<file path="config.mk">
export PLATFORM = asap7
export DESIGN_NAME = budget_watchdog
export DESIGN_NICKNAME = d
export VERILOG_FILES = /design/src/rtl/budget_pkg.sv /design/src/rtl/sat_counter.sv /design/src/rtl/budget_watchdog.sv
export SDC_FILE = /design/constraint.sdc
export NUM_CORES = 1
export LEC_CHECK = 0
export BUFFER_PORTS_ARGS = -buffer_cell BUFx4_ASAP7_75t_R
export CAP_MARGIN = 40
export CORE_ASPECT_RATIO = 1.25
export CORE_UTILIZATION = 35
export CORNER = WC
export CTS_BUF_LIST = BUFx16f_ASAP7_75t_R
export CTS_CLUSTER_DIAMETER = 40
export CTS_CLUSTER_SIZE = 24
export DETAILED_ROUTE_END_ITERATION = 16
export HOLD_SLACK_MARGIN = 10.0
export PLACE_DENSITY = 0.59
export REMOVE_ABC_BUFFERS = 1
export SYNTH_ARGS = -nofsm -noshare
export SYNTH_HDL_FRONTEND = slang
export SYNTH_SLANG_ARGS = --single-unit
export TNS_END_PERCENT = 100
</file>
<file path="constraint.sdc">
# times in ps, capacitances in fF
create_clock -name clk_i -period 1340 [get_ports clk_i]
set_input_delay 268 -clock clk_i [delete_from_list [all_inputs] [get_ports clk_i]]
set_output_delay 268 -clock clk_i [all_outputs]
set_load 0.5 [all_outputs]
</file>
<file path="src/rtl/budget_pkg.sv">
// Shared types and constants for the latency-budget watchdog.
package budget_pkg;

  // Default widths matching the monitor's standard configuration.
  localparam int unsigned DefAccuWidth = 12;
  localparam int unsigned DefLenWidth  = 8;

  // Fixed per-transaction overhead added on top of the AXI len field.
  localparam int unsigned BudgetOverhead = 5;

  typedef logic [DefAccuWidth-1:0] accu_cnt_t;
  typedef logic [DefLenWidth-1:0]  len_t;

  typedef enum logic [1:0] {
    IDLE    = 2'd0,
    ACTIVE  = 2'd1,
    TIMEOUT = 2'd2
  } budget_state_e;

endpackage

</file>
<file path="src/rtl/sat_counter.sv">
// Saturating up-counter with synchronous clear and enable.
module sat_counter #(
  parameter int unsigned Width = 12
) (
  input  logic             clk_i,
  input  logic             rst_i,
  input  logic             clr_i,
  input  logic             en_i,
  output logic [Width-1:0] cnt_o
);

  logic [Width-1:0] cnt_q;
  logic [Width-1:0] cnt_d;

  // Clear wins over enable; count holds once it reaches all-ones.
  always_comb begin
    cnt_d = cnt_q;
    if (clr_i) begin
      cnt_d = '0;
    end else if (en_i && (cnt_q != '1)) begin
      cnt_d = cnt_q + Width'(1);
    end
  end

  // Counter register.
  always_ff @(posedge clk_i) begin
    if (rst_i) begin
      cnt_q <= '0;
    end else begin
      cnt_q <= cnt_d;
    end
  end

  assign cnt_o = cnt_q;

endmodule

</file>
<file path="src/rtl/budget_watchdog.sv">
// Latency-budget watchdog: accumulates per-transaction budget on issue,
// releases it on retire, and flags a sticky timeout when no retire lands
// within the accumulated budget.
module budget_watchdog
  import budget_pkg::*;
#(
  parameter int unsigned MaxTxns   = 8,
  parameter int unsigned LenWidth  = 8,
  parameter int unsigned AccuWidth = 12
) (
  input  logic                         clk_i,
  input  logic                         rst_i,
  input  logic                         issue_valid_i,
  output logic                         issue_ready_o,
  input  logic [LenWidth-1:0]          issue_len_i,
  input  logic                         retire_valid_i,
  input  logic [LenWidth-1:0]          retire_len_i,
  input  logic                         clear_i,
  output logic [AccuWidth-1:0]         budget_o,
  output logic [$clog2(MaxTxns+1)-1:0] outstanding_o,
  output logic [AccuWidth-1:0]         elapsed_o,
  output logic                         timeout_o,
  output logic                         err_o
);

  localparam int unsigned CntWidth = $clog2(MaxTxns + 1);

  budget_state_e        state_q, state_d;
  logic [AccuWidth-1:0] budget_q, budget_d;
  logic [CntWidth-1:0]  count_q, count_d;
  logic                 err_q, err_d;

  logic                 issue_hs;
  logic                 retire_ok;
  logic [AccuWidth-1:0] issue_cost;
  logic [AccuWidth-1:0] retire_cost;
  logic [AccuWidth-1:0] elapsed;
  logic                 elapsed_clr;
  logic                 elapsed_en;

  // Issue is accepted while there is room and no timeout is pending.
  always_comb begin
    issue_ready_o = (count_q < CntWidth'(MaxTxns)) && (state_q != TIMEOUT);
  end

  // Budget and outstanding-count bookkeeping; a retire with nothing
  // outstanding is dropped and reported.
  always_comb begin
    issue_hs    = issue_valid_i && issue_ready_o;
    retire_ok   = retire_valid_i && (count_q != '0);
    err_d       = retire_valid_i && (count_q == '0);
    issue_cost  = AccuWidth'(issue_len_i) + AccuWidth'(BudgetOverhead);
    retire_cost = AccuWidth'(retire_len_i) + AccuWidth'(BudgetOverhead);
    budget_d    = budget_q;
    count_d     = count_q;
    if (issue_hs) begin
      budget_d = budget_d + issue_cost;
    end
    if (retire_ok) begin
      budget_d = budget_d - retire_cost;
    end
    if (issue_hs && !retire_ok) begin
      count_d = count_q + CntWidth'(1);
    end else if (retire_ok && !issue_hs) begin
      count_d = count_q - CntWidth'(1);
    end
  end

  // Next-state and elapsed-counter control; a retire beats a timeout.
  always_comb begin
    state_d     = state_q;
    elapsed_clr = 1'b0;
    elapsed_en  = 1'b0;
    case (state_q)
      IDLE: begin
        elapsed_clr = 1'b1;
        if (issue_hs) begin
          state_d = ACTIVE;
        end
      end
      ACTIVE: begin
        if (retire_ok) begin
          elapsed_clr = 1'b1;
          if (count_d == '0) begin
            state_d = IDLE;
          end
        end else begin
          elapsed_en = 1'b1;
          if (elapsed >= budget_q) begin
            state_d = TIMEOUT;
          end
        end
      end
      TIMEOUT: begin
        if (clear_i) begin
          elapsed_clr = 1'b1;
          state_d     = (count_d == '0) ? IDLE : ACTIVE;
        end
      end
      default: begin
        elapsed_clr = 1'b1;
        state_d     = IDLE;
      end
    endcase
  end

  // State, budget, count and error-pulse registers.
  always_ff @(posedge clk_i) begin
    if (rst_i) begin
      state_q  <= IDLE;
      budget_q <= '0;
      count_q  <= '0;
      err_q    <= 1'b0;
    end else begin
      state_q  <= state_d;
      budget_q <= budget_d;
      count_q  <= count_d;
      err_q    <= err_d;
    end
  end

  sat_counter #(
    .Width (AccuWidth)
  ) u_elapsed (
    .clk_i (clk_i),
    .rst_i (rst_i),
    .clr_i (elapsed_clr),
    .en_i  (elapsed_en),
    .cnt_o (elapsed)
  );

  assign budget_o      = budget_q;
  assign outstanding_o = count_q;
  assign elapsed_o     = elapsed;
  assign timeout_o     = (state_q == TIMEOUT);
  assign err_o         = err_q;

endmodule

</file>
# After elaboration in Yosys (flattened, before gate mapping)
# Index checks and enable logic that the tools add are counted.
[word_totals]
in_bits = 21
mem_count = 0
ram_bits = 0
romBits = 0
regBits = 31
latchBits = 0
[classes]
order_cmp = 2
n_mux = 16
bitwise_logic = 0
n_reduce_logical = 15
n_div = 0
n_shift = 0
n_addsub = 7
eq_ne = 8
n_mul = 0
[ops]
columns = ["op", "n"]
rows = [
  ["two-way mux 12 bit", 2],
  ["adder 8 x 3 -> 9 bit (second input constant)", 2],
  ["adder 12 x 1 -> 12 bit (second input constant)", 1],
  ["adder 12 x 9 -> 12 bit", 1],
  [">= comparator 12 bit", 1],
  ["!= test 12 bit (second input constant)", 1],
  ["subtractor 12 x 9 -> 12 bit", 1],
  ["two-way mux 2 bit", 5],
  ["logical NOT 4 bit", 2],
  ["two-way mux 4 bit", 2],
  ["logical AND 1 bit", 7],
  ["!= test 2 bit (second input constant)", 3],
  ["!= test 3 bit (second input constant)", 2],
  ["case mux 2 bit (3 select lines)", 1],
  ["two-way mux 1 bit", 5],
  ["adder 4 x 1 -> 4 bit (second input constant)", 1],
  ["< comparator 4 bit (second input constant)", 1],
  ["AND reduction 4 bit", 1],
  ["nonzero test 4 bit", 1],
  ["subtractor 4 x 1 -> 4 bit (second input constant)", 1],
  ["== test 2 x 1 -> 1 bit (second input constant)", 1],
  ["== test 2 bit (second input constant)", 1],
  ["logical NOT 1 bit", 2],
  ["logical NOT 2 bit", 1],
  ["2 further kinds", 2],
]

# Logic depth before layout (Yosys ltp)
[depth]
ltp_word = 11
depth_mapped = 18

# Modules after synthesis
# A second synthesis with hierarchy kept.
[unflattened]
hier_cells = 406
area_unflattened_um2 = 48.260
[modules_own_cells]
columns = ["mod", "instances", "seq_area_each_um2", "area_per_inst_um2", "cells_per_inst"]
rows = [
  ["budget_watchdog", 1, 5.540, 38.870, 330],
  ["sat_counter", 1, 3.499, 9.390, 76],
]

# Worst setup path after synthesis
# Ideal clock, no wire load.
[synth_timing]
path_type = "input-to-reg"
start = "in issue_valid_i"
end = "reg budget_q[8] (netlist: budget_o[8])"
path_stages = 17
path_slack_ps = 345.8
n_path_buf = 2
required_ps = 1310.0
arrival_ps = 964.2
cell_sequence = "OA211x2 > BUFx2 > BUFx2 > AND3x1 > XNOR2x2 > XNOR2x2 > NAND2x1 > FAx1 > INVx1 > FAx1 > INVx1 > OA211x2 > AOI221x1 > AOI221x1 > OA31x2 > XNOR2x1 > NOR2x1"
[synth_between]
elab_chain_cells = 4
[synth_rtl]
columns = ["element", "line", "text"]
rows = [
  ["start, declared", "budget_watchdog.sv:13", "input logic issue_valid_i,"],
  ["logical AND 1 bit *", "budget_watchdog.sv:49", "issue_hs = issue_valid_i && issue_ready_o;"],
  ["two-way mux 12 bit *", "budget_watchdog.sv:56", "if (issue_hs) begin"],
  ["subtractor 12 x 9 -> 12 bit", "budget_watchdog.sv:60", "budget_d = budget_d - retire_cost;"],
  ["two-way mux 12 bit *", "budget_watchdog.sv:59", "if (retire_ok) begin"],
  ["end signal, assigned", "budget_watchdog.sv:116", "budget_q <= budget_d;"],
  ["end, declared", "budget_watchdog.sv:29", "logic [AccuWidth-1:0] budget_q, budget_d;"],
]
# Every way passes the cells marked *; elsewhere a longest branch is shown, timed or not.
# A chain may end at the register's enable or synchronous reset.

# Worst setup path after layout
[layout_timing]
start = "in issue_len_i[3]"
end = "reg budget_q[11] (netlist: budget_o[11])"
[layout_between]
elab_chain_cells = 5
[layout_rtl]
columns = ["element", "line", "text"]
rows = [
  ["start, declared", "budget_watchdog.sv:15", "input logic [LenWidth-1:0] issue_len_i,"],
  ["adder 8 x 3 -> 9 bit *", "budget_watchdog.sv:52", "issue_cost = AccuWidth'(issue_len_i) + AccuWidth'(BudgetOverhead);"],
  ["adder 12 x 9 -> 12 bit *", "budget_watchdog.sv:57", "budget_d = budget_d + issue_cost;"],
  ["two-way mux 12 bit *", "budget_watchdog.sv:56", ""],
  ["subtractor 12 x 9 -> 12 bit", "budget_watchdog.sv:60", ""],
  ["two-way mux 12 bit *", "budget_watchdog.sv:59", ""],
]
# Marks and branches as above.

==> results.txt <==
outcome -> finished, final reports clean
Power Density -> 3950 nW/um^2
Peak VDD IR -> 1.35 mV
grt M2 use -> 13.3%
worst rel slew slack -> 50.9%
WL/cell -> 1.84 um
Vias -> 3,557
hold_sp -> u_elapsed.cnt_o[5]
chip width -> 12.4 um
Max FO, Critical Path -> 5
global routing usage on M4 -> 2.30%
Worst Reg-to-Reg Cells -> 16
final worst slack -> 337 ps
DRT Pass-1 Iters -> 4
fillcell total -> 709
Reg2Reg Launch Point -> state_q[0]
Worst Max-Slew Pin Slew -> 157 ps
Post-CTS Setup Inserts -> 0
Final Wtd Congestion -> 0.554
Multi-input gate area -> 35.4 um^2
Iteration-0 DRC Markers -> 67
Hold Crit Class -> register to register
RSZ-0062 raised after global routing -> no
clock skew -> 2.98 ps
WP data required -> 1371 ps
CP Launch Type -> input pin
Die Y-Extent -> 15.0 um
top post-synthesis cells by area -> DFFHQNx1, XNOR2x2, NAND2x1
ANT cells -> 0
gr ovfl total -> 0
Sequential Area -> 9.04 um^2
most frequent cells after synthesis -> INVx1, NAND2x1, DFFHQNx1
first-pass GRT wire length -> 1590 um
largest stage delay on the critical path -> 80 ps
fin crit period -> 1003 ps
TritonCTS buffer count -> 5
Slew Viols, Final -> 0
Worst Hold Path Cells -> 2
mapped cell area -> 47.7 um^2
busiest layer in global routing -> M3
crit end category -> register
Die Footprint -> 187 um^2
Max Fclk -> 997 MHz
H-tree levels -> 2
Primary FF master, synth -> DFFHQNx1
post-synth top area share -> 19.0%
vias per inst -> 6.56
Ports -> 52
vias in the first global route -> 3,448
worst skew pair latency -> 55 ps
hpwl dp -> 817 um
GRT Overall Usage -> 6.48%
total wire length -> 997 um
Final period util -> 74.9%
Synth-to-Final Area Change -> 18.5%
Net count, final -> 469
slowest library cell on the worst path -> OR5x1
cell taking the most area after synthesis -> DFFHQNx1
Initial Util -> 35.5%
post-place setup slack -> 274 ps
root buf cell -> BUFx16f
sequential-to-total area share from yosys stat -> 19.0%
Clock transition at path regs -> 14 ps
arrival time at the worst endpoint -> 1034 ps
setup_tns -> 0 ps
post-route ant nets -> 0
TritonCTS clock tree -> done
Resized cells post-CTS -> 0
Buffers on Ports -> 51
max_cap viols -> 0
post-synthesis cell type count -> 40
Setup Crit Path Kind -> input pin to register
clk sinks -> 31
cell family with most CP delay -> simple AND/OR/NAND/NOR gates
crit path from -> issue_len_i[3]
# setup viols final -> 0
DRC -> 0
CTS Hold Buffers Added -> 0
clock buffer depth -> 2
Fin. Hold Viols -> 0
pin count of the biggest net entering global routing -> 18
M3 Use GR -> 14.2%
Crit. path cell count -> 17
share of cells above drive strength 1 -> 40.8%
top-count cell post-synth -> INVx1
total of warnings raised by yosys -> 1
num rows -> 48
Syn Area/Cell -> 0.119 um^2
Synth Instances -> 399
synthesized flop and latch total -> 31
Bufs and invs on worst path -> 1
Leak Pwr -> 708 nW
core box area -> 134 um^2
asr flop ratio synth -> 0%
critical path, cell by cell -> BUFx4 -> XOR2x2 -> AO21x1 -> OA31x2 -> OR3x1 -> NAND2x1 -> MAJx2 -> AOI22x1 -> FAx1 -> AND2x2 -> AO21x1 -> NAND2x1 -> AND5x1 -> OR3x1 -> AOI21x1 -> OR5x1 -> NAND3x1
==> stage by stage <==
step	cells	hold WS (ps)	utilization [%]	total power, mW	area [um^2]
final	542	110	42.0	0.223	56.5
after global routing	542	114	42.0	0.232	56.5
after CTS	541	110	41.9	0.223	56.4
after detailed placement	533	108	40.6	0.193	54.6
after global placement	533	109	40.6	0.192	54.6
after floorplan	385	102	-	0.170	46.5
==> state kept, by name, summed over array words and instances, names as in the netlist <==
signal and count:
outstanding_o 4, state_q 2, err_o 1, budget_o 12, u_elapsed.cnt_o 12
==> worst min-delay path, delay by kind of cell, from the launching register on <==
family	cells	cell delay, ps
flip-flops	1	86
AND/OR/NAND/NOR	2	41
==> layout by cell type (no fill, tap or decap), types with 10 or more instances in the layout <==
cell type | netlist | routed
OA21x2 | 17 | 17
AOI21x1 | 10 | 10
AO21x1 | 21 | 21
OR3x1 | 21 | 21
NOR2x1 | 17 | 17
INVx1 | 41 | 42
AND2x2 | 26 | 26
OA211x2 | 12 | 12
NAND2x1 | 40 | 40
DFFHQNx1 | 31 | 31
BUFx4 | 0 | 51
XNOR2x2 | 30 | 30
AND3x1 | 22 | 22
==> metal layers <==
metal  vias to the layer above  wire, um
M1                        1458         -
M5                           0        17
M6                           0         0
M3                         113       519
M7                           -         0
M4                          22        62
M2                        1964       397
==> area by class of cell <==
class / count / share of cell area, %
clock buffers: 5 / 2.84
inverters: 46 / 3.74
well taps: 96 / 4.95
repair buffers: 53 / 9.60
multi-input cells: 308 / 62.6
flip-flops and latches: 31 / 16.0
clock inverters: 3 / 0.284
==> worst paths after layout <==
path | end | slack (ps)
worst max-delay path | budget_o[11] | 337
worst min-delay path | u_elapsed.cnt_o[5] | 110
worst max register to register | budget_o[8] | 447
worst min register to register | u_elapsed.cnt_o[5] | 110
==> report_power, final <==
group / internal, mW / switching, mW / total, mW
Sequential: 0.0311 / 0.00812 / 0.0393
Combinational: 0.0813 / 0.0714 / 0.153
Clock: 0.0205 / 0.00978 / 0.0303
Total: 0.133 / 0.0893 / 0.223
==> cells by family (layout without fill, tap and decap cells) <==
| kind of cell | count (synthesis) | count (layout) | share of synthesized area (%) |
|---|---|---|---|
| simple gates | 158 | 158 | 30.7 |
| fa+ha+maj | 9 | 9 | 2.94 |
| flops | 31 | 31 | 19.0 |
| compound gates | 96 | 96 | 25.2 |
| xor+xnor | 45 | 45 | 15.4 |
| buf+inv | 60 | 107 | 6.88 |
No activity file was read; power rests on OpenSTA's default activity.
